[config.mk]
export PLATFORM = asap7
export DESIGN_NAME = button_debounce
export DESIGN_NICKNAME = d
export VERILOG_FILES = /design/src/rtl/button_debounce.sv
export SDC_FILE = /design/constraint.sdc
export NUM_CORES = 1
export LEC_CHECK = 0
export BUFFER_PORTS_ARGS = -buffer_cell BUFx4_ASAP7_75t_R
export CAP_MARGIN = 20
export CORE_MARGIN = 2.5
export CORE_UTILIZATION = 55
export CORNER = WC
export DETAILED_ROUTE_END_ITERATION = 10
export PLACE_DENSITY = 0.75
export SYNTH_ARGS = -nofsm -noshare
export SYNTH_HDL_FRONTEND = slang
export SYNTH_SLANG_ARGS = --single-unit
[constraint.sdc]
# times in ps, capacitances in fF
create_clock -name i_clk -period 515 [get_ports i_clk]
set_input_delay 103 -clock i_clk [delete_from_list [all_inputs] [get_ports i_clk]]
set_output_delay 103 -clock i_clk [all_outputs]
set_load 5 [all_outputs]
[src/rtl/button_debounce.sv]
// button_debounce: 2-flop synchronizer feeding a four-state debounce FSM with press/release pulses.
// Optional press-toggled LED output is built only when BUTTON_DEBOUNCE_TOGGLE_EN is defined.
module button_debounce #(
  parameter int unsigned STABLE_CYCLES = 32'd1000
) (
  input  logic i_clk,
  input  logic i_reset_n,
  input  logic i_btn,
  output logic o_btn,
  output logic o_press,
  output logic o_release,
  output logic o_led
);

  localparam int unsigned      CNT_W    = $clog2(STABLE_CYCLES);
  localparam logic [CNT_W-1:0] CNT_LAST = CNT_W'(STABLE_CYCLES - 32'd1);
  localparam logic [CNT_W-1:0] CNT_ONE  = CNT_W'(32'd1);
  localparam logic [CNT_W-1:0] CNT_ZERO = CNT_W'(32'd0);

  localparam logic [1:0] IDLE_LO = 2'd0;
  localparam logic [1:0] WAIT_HI = 2'd1;
  localparam logic [1:0] IDLE_HI = 2'd2;
  localparam logic [1:0] WAIT_LO = 2'd3;

  logic             sync_meta_r;
  logic             sync_r;
  logic [1:0]       state_r;
  logic [1:0]       state_nxt_s;
  logic [CNT_W-1:0] cnt_r;
  logic [CNT_W-1:0] cnt_nxt_s;
  logic             btn_r;
  logic             btn_nxt_s;
  logic             press_r;
  logic             press_nxt_s;
  logic             release_r;
  logic             release_nxt_s;

  // Two-flop synchronizer for the asynchronous button input.
  always_ff @(posedge i_clk or negedge i_reset_n) begin
    if (!i_reset_n) begin
      sync_meta_r <= 1'b0;
      sync_r      <= 1'b0;
    end else begin
      sync_meta_r <= i_btn;
      sync_r      <= sync_meta_r;
    end
  end

  // Next-state logic: a level change is accepted only after the counter reaches its last value.
  always_comb begin
    state_nxt_s   = state_r;
    cnt_nxt_s     = cnt_r;
    btn_nxt_s     = btn_r;
    press_nxt_s   = 1'b0;
    release_nxt_s = 1'b0;
    case (state_r)
      IDLE_LO: begin
        if (sync_r) begin
          state_nxt_s = WAIT_HI;
          cnt_nxt_s   = CNT_ZERO;
        end else begin
          state_nxt_s = IDLE_LO;
        end
      end
      WAIT_HI: begin
        if (!sync_r) begin
          state_nxt_s = IDLE_LO;
        end else if (cnt_r == CNT_LAST) begin
          state_nxt_s = IDLE_HI;
          btn_nxt_s   = 1'b1;
          press_nxt_s = 1'b1;
        end else begin
          cnt_nxt_s = cnt_r + CNT_ONE;
        end
      end
      IDLE_HI: begin
        if (!sync_r) begin
          state_nxt_s = WAIT_LO;
          cnt_nxt_s   = CNT_ZERO;
        end else begin
          state_nxt_s = IDLE_HI;
        end
      end
      WAIT_LO: begin
        if (sync_r) begin
          state_nxt_s = IDLE_HI;
        end else if (cnt_r == CNT_LAST) begin
          state_nxt_s   = IDLE_LO;
          btn_nxt_s     = 1'b0;
          release_nxt_s = 1'b1;
        end else begin
          cnt_nxt_s = cnt_r + CNT_ONE;
        end
      end
      default: begin
        state_nxt_s = IDLE_LO;
        cnt_nxt_s   = CNT_ZERO;
        btn_nxt_s   = 1'b0;
      end
    endcase
  end

  // FSM state, counter and registered outputs.
  always_ff @(posedge i_clk or negedge i_reset_n) begin
    if (!i_reset_n) begin
      state_r   <= IDLE_LO;
      cnt_r     <= CNT_ZERO;
      btn_r     <= 1'b0;
      press_r   <= 1'b0;
      release_r <= 1'b0;
    end else begin
      state_r   <= state_nxt_s;
      cnt_r     <= cnt_nxt_s;
      btn_r     <= btn_nxt_s;
      press_r   <= press_nxt_s;
      release_r <= release_nxt_s;
    end
  end

  assign o_btn     = btn_r;
  assign o_press   = press_r;
  assign o_release = release_r;

`ifdef BUTTON_DEBOUNCE_TOGGLE_EN
  logic led_r;

  // LED flips on the same edge that raises o_press.
  always_ff @(posedge i_clk or negedge i_reset_n) begin
    if (!i_reset_n) begin
      led_r <= 1'b0;
    end else if (press_nxt_s) begin
      led_r <= ~led_r;
    end else begin
      led_r <= led_r;
    end
  end

  assign o_led = led_r;
`else
  assign o_led = 1'b0;
`endif

endmodule

-- After elaboration in Yosys (flattened, before gate mapping)
Index checks and enable logic that the tools add are counted.
- add/subtract/negate cells: 1
- multiplexer cells: 23
- reductions and logical operators: 5
- eq/ne operators: 12
- operators by type and width (cell ; number):
    $mux W10 ; 5
    $pmux W10 S4 ; 1
    $ne A2 B2 Y1 const B ; 6
    $mux W1 ; 11
    $add A10 B1 Y10 const B ; 1
    $eq A10 B10 Y1 const B ; 1
    $mux W2 ; 4
    $pmux W2 S4 ; 1
    $ne A3 B3 Y1 const B ; 2
    $reduce_and A5 Y1 ; 1
    $eq A2 B2 Y1 const B ; 2
    $reduce_and A4 Y1 ; 1
    $eq A2 B1 Y1 const B ; 1
    $logic_not A2 Y1 ; 1
    $pmux W1 S2 ; 1
    $reduce_and A2 Y1 ; 1
    $reduce_bool A2 Y1 ; 1
- register bits after elaboration: 17
- word-level logic and storage cells: 48

-- Depth between registers and ports, before layout
Gate-level depths: netlist (run 1).
- depth after elaboration: 4
- gate-level depth with buffers: 6
- mapped depth without buffers: 4

-- Worst setup path before layout (run 1)
Ideal clock, no wire load.
- path type: register to register
- start point: register cnt_r[5]
- end point: register cnt_r[9]
- clock period less this slack: 419.3 ps
- setup time: 39.2 ps
- setup slack: 95.7 ps
- required time: 475.8 ps
- arrival: 380.0 ps
- path buffers: 1
- stages on the path, launching flop included: 6
- cells stage by stage: DFFASRHQNx1 > OR3x2 > OR5x1 > BUFx6f > OA211x2 > OAI21x1
- word-level cells in the longest chain between the ends: 4
- elaborated cells between the ends (all ways): 6
- RTL lines (what ; line ; text):
    start, declared ; 29 ; logic [CNT_W-1:0] cnt_r;
    start signal, assigned ; 113 ; cnt_r <= cnt_nxt_s;
    $add A10 B1 Y10 or $eq A10 B10 Y1 (tied branches) ; -- ;
    $mux W10 (*) ; 68, 87 ;
    $mux W10 (on tied branches) ; 85, 66 ;
    $pmux W10 S4 (*) ; 56 ; case (state_r)
Every way passes the cells marked *; elsewhere a longest branch is shown, timed or not. The select of a mux whose other input is x is not followed.
A chain may end at the register's enable or synchronous reset.

-- Final worst setup path (run 1)
- start point: register cnt_r[5]
- end point: register release_r (netlist: o_release)
- word-level cells in the longest chain between the ends: 4
- RTL lines (what ; line ; text):
    $eq A10 B10 Y1 ; 87 ; end else if (cnt_r == CNT_LAST) begin
    $mux W1 ; 87 ;
    $mux W1 ; 85 ; if (sync_r) begin
    $mux W1 ; 56 ;
    via release_nxt_s ; 36 ; logic release_nxt_s;
    end signal, assigned ; 116 ; release_r <= release_nxt_s;
    end, declared ; 35 ; logic release_r;
The timed path passes the listed nets, and every way through them passes these cells.

==> metrics.txt, run 1 <==
final setup TNS=0 ps; clock buffer depth=2; Core Area=22.6 µm²; number of port buffers=5; Synth warnings=1; Clk network pwr share=0.347; Max Transition Viols Final=0; DIE HEIGHT=around 10 µm; routed length per instance=~1.4 µm; CTS Root Cell=BUFx2; Gate power share=0.170; DIE AREA=around 100 µm²; Storage cell area=~6.4 µm²; GRT overflow=0; Yosys cell types=30; fmax=2.18 GHz; final worst slack=56.8 ps; Crit path required time=553 ps; worst setup path class=reg -> reg; Die W=between 9 and 10 µm; Psw=0.0000145 W; Power Dens Cells=roughly 2800 nW/µm²; clock latency on the worst-skew pair=about 64 ps; most frequent cells in the layout=INVx1 (17), DFFASRHQNx1 (17), TIEHIx1 (17), OAI21x1 (8), BUFx2 (7); Total Wirelength=212 µm; setup bufs post-CTS=0; Internal Power=around 0.000029 W; final non-filler cell total=roughly 150; First DRT Iteration DRCs=22; max_slew headroom=0.643; post-route ant nets=0; reg-to-reg setup timing slack=around 57 ps; Crit. End Element=register; Via density=5.77; multi-input logic area=~5.8 µm²; Worst Skew=around 5.2 ps; # DRC=0; vias in the first global route=about 820; main flop type after synthesis=DFFASRHQNx1; first-pass GRT wire length=349 µm; routability congestion estimate=about 0.49; Post-synth ARST share=1.00; CTS tree=built; Reg clk slew, reported paths=about 44 ps; dpl hpwl=170 µm; CTS buffer count=3; area grow syn2layout=15.5%; Syn Area/Cell=between 0.1 and 0.15 µm²; post-synth top area share=0.473; Mapped Area=around 14 µm²; setup violators final=0; largest net degree at the start of global routing=18; GRT Overall Usage=0.0269; HP Class=in -> async; maximum VDD drop=around 0.00098 V; r2r startpoint=cnt_r[5]; Top Ports=7; worst slew pin tran=roughly 110 ps; Initial Utilization=0.604; part of the power in registers=0.482; period utilisation layout=0.890; reg-to-reg endpoint=o_release; sequential area share after synthesis=0.473; share of cells above drive strength 1=0.220; Nets=roughly 120; max cap viols=0; Row Count=17; flop and latch count out of synthesis=17; area leader, netlist=DFFASRHQNx1; PostCTS Resize Cnt=0; dpl ws=approximately 64 ps; Overall Power=~0.000043 W; sw frac=0.334; fillcell total=133; crit path max fanout=7; hold buffer count at CTS=0; Worst setup SP type=register; post-layout util=0.698; dpl cells=148; largest cells by area after synthesis=DFFASRHQNx1 (47%), OAI21x1 (6.8%), INVx1 (5.5%); TritonRoute pass-1 iters=3; Worst Path Arrival=496 ps; status=finished clean; Hold Vio Cnt, Final=0; FF-to-FF path depth=5; Antenna Cells=0; fin crit period=458 ps; Syn Inst Count=96; H-tree levels=1; P_leak=~150 nW; clk sinks=17; unrepaired setup endpoints after global routing=no; via count=around 900
[layout make-up]
type                            count  area share
Clock buffer                        4      0.0185
Inverter                           17      0.0472
Sequential cell                    17       0.409
Tie cell                           18      0.0500
Multi-Input combinational cell     54       0.366
Tap cell                           34      0.0630
Timing Repair Buffer                8      0.0463
[per-stage QoR]
stage / instance area (µm²) / hold slack, ps
global placement: 15.5 / 67.6
CTS: 15.7 / 36.5
global route: 15.7 / 35.0
floorplan: 14.3 / 67.2
detailed placement: 15.5 / 73.8
finish: 15.7 / 38.6
[state kept, by name, summed over array words and instances (netlist names)]
signal / cells
sync_meta_r: 1
o_btn: 1
o_release: 1
cnt_r: 10
state_r: 2
o_press: 1
sync_r: 1
[layer usage]
metal / track usage / share of wire / routed length [µm] / vias to the layer above
M1: - / - / - / 348
M3: 0.0554 / 0.51 / 109 / 29
M5: 0.00862 / 0.014 / 3 / 0
M4: 0.0106 / 0.057 / 12 / 6
M6: 0 / 0 / 0 / 0
M2: 0.0557 / 0.41 / 86 / 494
M7: 0 / 0 / 0 / -
[worst max-delay path, cell delays in order (launching register included)]
cell	delay, ps
DFFASRHQNx1	125
OR3x2	79
OR5x1	97
BUFx2	57
NOR2x1	35
AND2x2	38
[logic make-up (layout without fill, tap and decap cells)]
logic type	after synthesis	in the layout	share of synthesized area
compound gates	23	23	0.193
xor+xnor	1	1	0.0118
buf+inv	23	29	0.0984
flops	17	17	0.473
other cells	2	18	0.00642
simple gates	30	30	0.218
[power groups by stage]
stage	clock network, W	logic, W	registers, W
after global routing	0.0000162	0.00000779	0.0000210
after CTS	0.0000156	0.00000730	0.0000210
after global placement	0	0.00000716	0.0000215
after detailed placement	0	0.00000729	0.0000216
after floorplan	0	0.00000510	0.0000219
final	0.0000151	0.00000740	0.0000210
[worst max-delay path by stage]
stage,from,end,slack (ps)
after floorplan,cnt_r[5],cnt_r[9],96
after global placement,cnt_r[5],cnt_r[7],72
after detailed placement,cnt_r[5],o_release,64
after CTS,cnt_r[5],o_release,55
after global routing,cnt_r[5],o_release,45
final,cnt_r[5],o_release,57
[cells in the mapped netlist (2+ instances only)]
| library cell | number |
|---|---|
| DFFASRHQNx1 | 17 |
| INVx1 | 17 |
| OAI21x1 | 8 |
| AND3x1 | 6 |
| OR3x1 | 5 |
| AO21x1 | 4 |
| NOR2x1 | 4 |
| BUFx2 | 3 |
| NAND2x1 | 3 |
| OA21x2 | 3 |
| AND2x2 | 2 |
| AND5x1 | 2 |
| AOI21x1 | 2 |
| BUFx6f | 2 |
| OA211x2 | 2 |
| OR4x2 | 2 |
Power figures use the tool's default switching activity.
==> inputs of run 2 (changes only) <==
PLACE_DENSITY = 0.86   (was 0.75)
==> run 2 against run 1 <==
Net effect:
- maximum frequency up 0.33%
- design area down 0.37%
- clock power up 5%
- setup slack better by 1.5 ps
- count of clock-buffer cells in the layout down 1
- register-to-register slack better by 2 ps
- global-route usage down 0.077 points
- sequential cell count unchanged
- total power up 0.47%
- cell count down 0.66%
- combinational power down 13%
- critical endpoint unchanged
- largest cell class unchanged
==> metrics.txt, run 2 (same netlist as run 1, synthesis figures left out) <==
post-route ant nets=0; Reg clk slew, reported paths=between 40 and 50 ps; Worst Skew=around 5.9 ps; Max Transition Viols Final=0; PostCTS Resize Cnt=0; via count=~900; first-pass GRT wire length=between 300 and 400 µm; Final Instance Area=between 15 and 20 µm²; biggest regs=cnt_r (10), state_r (2); fmax=2.19 GHz; CTS Root Cell=BUFx2; Top Ports=7; dpl hpwl=approximately 170 µm; FF-to-FF path depth=5; GRT Overall Usage=0.0262; P_leak=between 150 and 200 nW; Die W=around 10 µm; multi-input logic area=5.76 µm²; Initial Utilization=0.604; Antenna Cells=0; area grow syn2layout=15.1%; hold buffer count at CTS=0; post-layout util=0.696; fin crit period=~460 ps; Power Dens Cells=2780 nW/µm²; Crit. End Element=register; r2r startpoint=cnt_r[1]; setup bufs post-CTS=0; clk sinks=17; DIE AREA=99.6 µm²; GR Util M3=0.0502; global routing's busiest layer=M2; max_slew headroom=0.651; DIE HEIGHT=9.98 µm; Worst Path Arrival=about 500 ps; CTS buffer count=3; max reg flops=10; # DRC=0; Biggest register=cnt_r; Worst setup SP type=register; worst slew pin tran=~110 ps; First DRT Iteration DRCs=35; reg-to-reg endpoint=o_release; worst setup path class=reg -> reg; Nets=around 120; Crit path required time=between 500 and 600 ps; largest net degree at the start of global routing=18; fillcell total=between 100 and 150; GRT overflow=0; GR Util M4=0.0122; crit path max fanout=7; routability congestion estimate=0.472; Total Wirelength=~210 µm; setup violators final=0; Hold Vio Cnt, Final=0; Via density=5.98; vias in the first global route=between 700 and 800; number of port buffers=5; final setup TNS=0 ps; routed length per instance=1.40 µm; share of cells above drive strength 1=0.214; CTS tree=built; Cell Area, Placed=15.4 µm²; clock latency on the worst-skew pair=67 ps; max cap viols=0; period utilisation layout=0.887; unrepaired setup endpoints after global routing=no; Row Count=17; HP Class=in -> async; most frequent cells in the layout=INVx1 (17), DFFASRHQNx1 (17), TIEHIx1 (17), OAI21x1 (8), AND3x1 (6); Storage cell area=6.44 µm²; maximum VDD drop=0.00159 V; reg-to-reg setup timing slack=58 ps; Core Area=between 20 and 25 µm²; status=finished clean; TritonRoute pass-1 iters=4; H-tree levels=1; clock buffer depth=2; M2 usage=0.0596
==> run 2: critical path, cell delays in order, from the launching register on <==
cell and delay, ps:
DFFASRHQNx1 129, OR3x1 71, OR5x1 99, BUFx2 56, NOR2x1 36, AND2x2 39
==> run 2: per-layer routing <==
layer	routed length [µm]	up-vias
M2	81	486
M4	21	5
M3	105	66
M7	0	-
M5	2	0
M1	-	346
M6	0	0
==> run 2: how the worst max path moves through the flow <==
| stage | start | endpoint | slack, ps | cells after the start |
|---|---|---|---|---|
| 6_report | cnt_r[1] | o_release | 58 | 5 |
| 5_1_grt | cnt_r[1] | o_release | 49 | 5 |
| 3_5_place_dp | cnt_r[5] | o_release | 70 | 5 |
| 3_3_place_gp | cnt_r[1] | cnt_r[7] | 75 | 4 |
| 2_1_floorplan | cnt_r[5] | cnt_r[9] | 96 | 5 |
| 4_1_cts | cnt_r[1] | o_release | 63 | 5 |
==> run 2: layout make-up <==
| type | count | area share |
|---|---|---|
| sequential | 17 | 0.411 |
| multi-input combinational | 54 | 0.367 |
| tap | 34 | 0.0632 |
| tie | 18 | 0.0502 |
| inverter | 17 | 0.0474 |
| timing repair buffer | 7 | 0.0418 |
| clock buffer | 3 | 0.0139 |
| clock inverter | 1 | 0.00558 |
==> run 2: stage by stage <==
| step | setup WS, ps | cells | hold WS (ps) | power, W |
|---|---|---|---|---|
| 2_1_floorplan | 95.7 | 112 | 67.2 | 0.0000270 |
| 3_3_place_gp | 74.9 | 147 | 68.1 | 0.0000282 |
| 3_5_place_dp | 69.6 | 147 | 74.5 | 0.0000284 |
| 4_1_cts | 63.4 | 151 | 33.2 | 0.0000436 |
| 5_1_grt | 48.5 | 151 | 29.0 | 0.0000453 |
| 6_report | 58.3 | 151 | 33.6 | 0.0000436 |
==> run 2: where the power goes <==
part / internal (W) / leakage [nW] / switching (W)
combinational: 0.00000229 / 114 / 0.00000400
clock: 0.00000550 / 4.24 / 0.0000103
sequential: 0.0000200 / 33.4 / 0.00000142
==> inputs of run 3 (changes only) <==
GPL_TIMING_DRIVEN = 0   (was default)
==> run 3 against run 2 <==
Net effect:
- wire length is 1.9% higher
- clock power is 28% higher
- combinational power is 1% higher
- design area is 3.6% higher
- clock skew is 0.45 ps higher
- utilization is 2.5 points higher
- total power is 11% higher
- critical path type unchanged
==> metrics.txt, run 3 (same netlist as run 1, synthesis figures left out) <==
multi-input logic area=~5.8 µm²; max_slew headroom=0.676; DIE HEIGHT=roughly 10 µm; H-tree levels=1; Nets=125; clock buffer depth=2; fin crit period=443 ps; CTS tree=built; CTS Root Cell=BUFx2; Crit. End Element=register; maximum VDD drop=0.00177 V; r2r startpoint=cnt_r[0]; status=finished clean; Die W=9.98 µm; routability congestion estimate=~0.46; # DRC=0; Worst Path Arrival=478 ps; post-route ant nets=0; worst hold slack=around 37 ps; worst slew pin tran=104 ps; hold buffer count at CTS=0; Reg clk slew, reported paths=between 40 and 50 ps; reg-to-reg setup timing slack=between 70 and 80 ps; largest net degree at the start of global routing=18; dpl cells=approximately 150; Critical-path top delay cell=DFFASRHQNx1; part of the power in registers=0.445; Power Dens Cells=between 2000 and 3000 nW/µm²; dpl hpwl=around 170 µm; First DRT Iteration DRCs=12; worst setup path class=reg -> reg; FF-to-FF path depth=5; setup violators final=0; P_leak=168 nW; routed length per instance=roughly 1.4 µm; setup bufs post-CTS=0; final worst slack=about 72 ps; post-layout util=0.721; crit path max fanout=10; Total Wirelength=roughly 220 µm; fillcell total=a little under 100; dpl ws=75.9 ps; Gate power share=0.134; max reg flops=10; clock latency on the worst-skew pair=between 60 and 70 ps; CP top delay family=simple AND/OR/NAND/NOR gates; Worst setup SP type=register; unrepaired setup endpoints after global routing=no; Max stage delay on crit path=around 130 ps; Core Area=~23 µm²; vias in the first global route=849; via count=907; Psw=~0.000015 W; clk sinks=17; Row Count=17; number of port buffers=5; GRT overflow=0; Crit path buffers/inverters=1; Max Transition Viols Final=0; HP Class=in -> async; first-pass GRT wire length=a little under 400 µm; Internal Power=0.0000334 W; Worst Skew=~6.4 ps; Via density=about 5.9; max cap viols=0; DIE AREA=between 90 and 100 µm²; CTS buffer count=3; Storage cell area=6.44 µm²; CP Cell Sequence=OR3x1, OR5x1, BUFx6f, OA211x2, OAI21x1; most frequent cells in the layout=INVx1 (17), DFFASRHQNx1 (17), TIEHIx1 (17), OAI21x1 (8); biggest regs=cnt_r (10), state_r (2); Antenna Cells=0; GRT Overall Usage=0.0294; share of cells above drive strength 1=0.240; area grow syn2layout=19.3%; final non-filler cell total=155; PostCTS Resize Cnt=0; Crit path required time=550 ps; final setup TNS=0 ps; reg-to-reg endpoint=cnt_r[9]; Biggest register=cnt_r; Hold Vio Cnt, Final=0; period utilisation layout=0.860; sw frac=0.305; TritonRoute pass-1 iters=2; Initial Utilization=0.604; Top Ports=7; Clk network pwr share=0.420; fmax=2.26 GHz
[run 3: cell types whose count changed in the layout (fill, tap and decap cells not counted), sizes merged]
cell  change
BUF       +5
INV       -1
[run 3: power by group through the flow]
| stage | Combinational (W) | Clock, W | Sequential [W] |
|---|---|---|---|
| global route | 0.00000699 | 0.0000216 | 0.0000216 |
| finish | 0.00000649 | 0.0000203 | 0.0000215 |
| floorplan | 0.00000510 | 0 | 0.0000219 |
| global placement | 0.00000630 | 0 | 0.0000221 |
| detailed placement | 0.00000643 | 0 | 0.0000221 |
| CTS | 0.00000644 | 0.0000207 | 0.0000215 |
[run 3: per-stage QoR]
stage / cell area [µm²] / total power (W)
2_1_floorplan: 14.3 / 0.0000270
3_3_place_gp: 15.8 / 0.0000284
3_5_place_dp: 15.8 / 0.0000286
4_1_cts: 16.3 / 0.0000486
5_1_grt: 16.3 / 0.0000502
6_report: 16.3 / 0.0000484
[run 3: worst max-delay path by stage]
stage	startpoint	to	slack [ps]	depth (start not counted)
floorplan	cnt_r[5]	cnt_r[9]	96	5
global placement	cnt_r[0]	cnt_r[9]	83	5
detailed placement	cnt_r[0]	cnt_r[9]	76	5
CTS	cnt_r[0]	cnt_r[9]	72	5
global route	cnt_r[0]	cnt_r[9]	62	5
finish	cnt_r[0]	cnt_r[9]	72	5
[run 3: layout make-up]
| cell class | instances | share of cell area |
|---|---|---|
| Buffer | 6 | 0.0368 |
| Multi-Input combinational cell | 54 | 0.354 |
| Clock buffer | 4 | 0.0260 |
| Tie cell | 18 | 0.0484 |
| Tap cell | 34 | 0.0610 |
| Timing Repair Buffer | 5 | 0.0314 |
| Sequential cell | 17 | 0.396 |
| Inverter | 17 | 0.0457 |
[run 3: routing by layer]
metal	wire length [µm]	vias up	GRT usage
M7	0	-	0
M6	0	0	0
M5	2	0	0.00492
M4	23	6	0.0122
M3	110	50	0.0587
M2	78	497	0.0662
M1	-	354	-
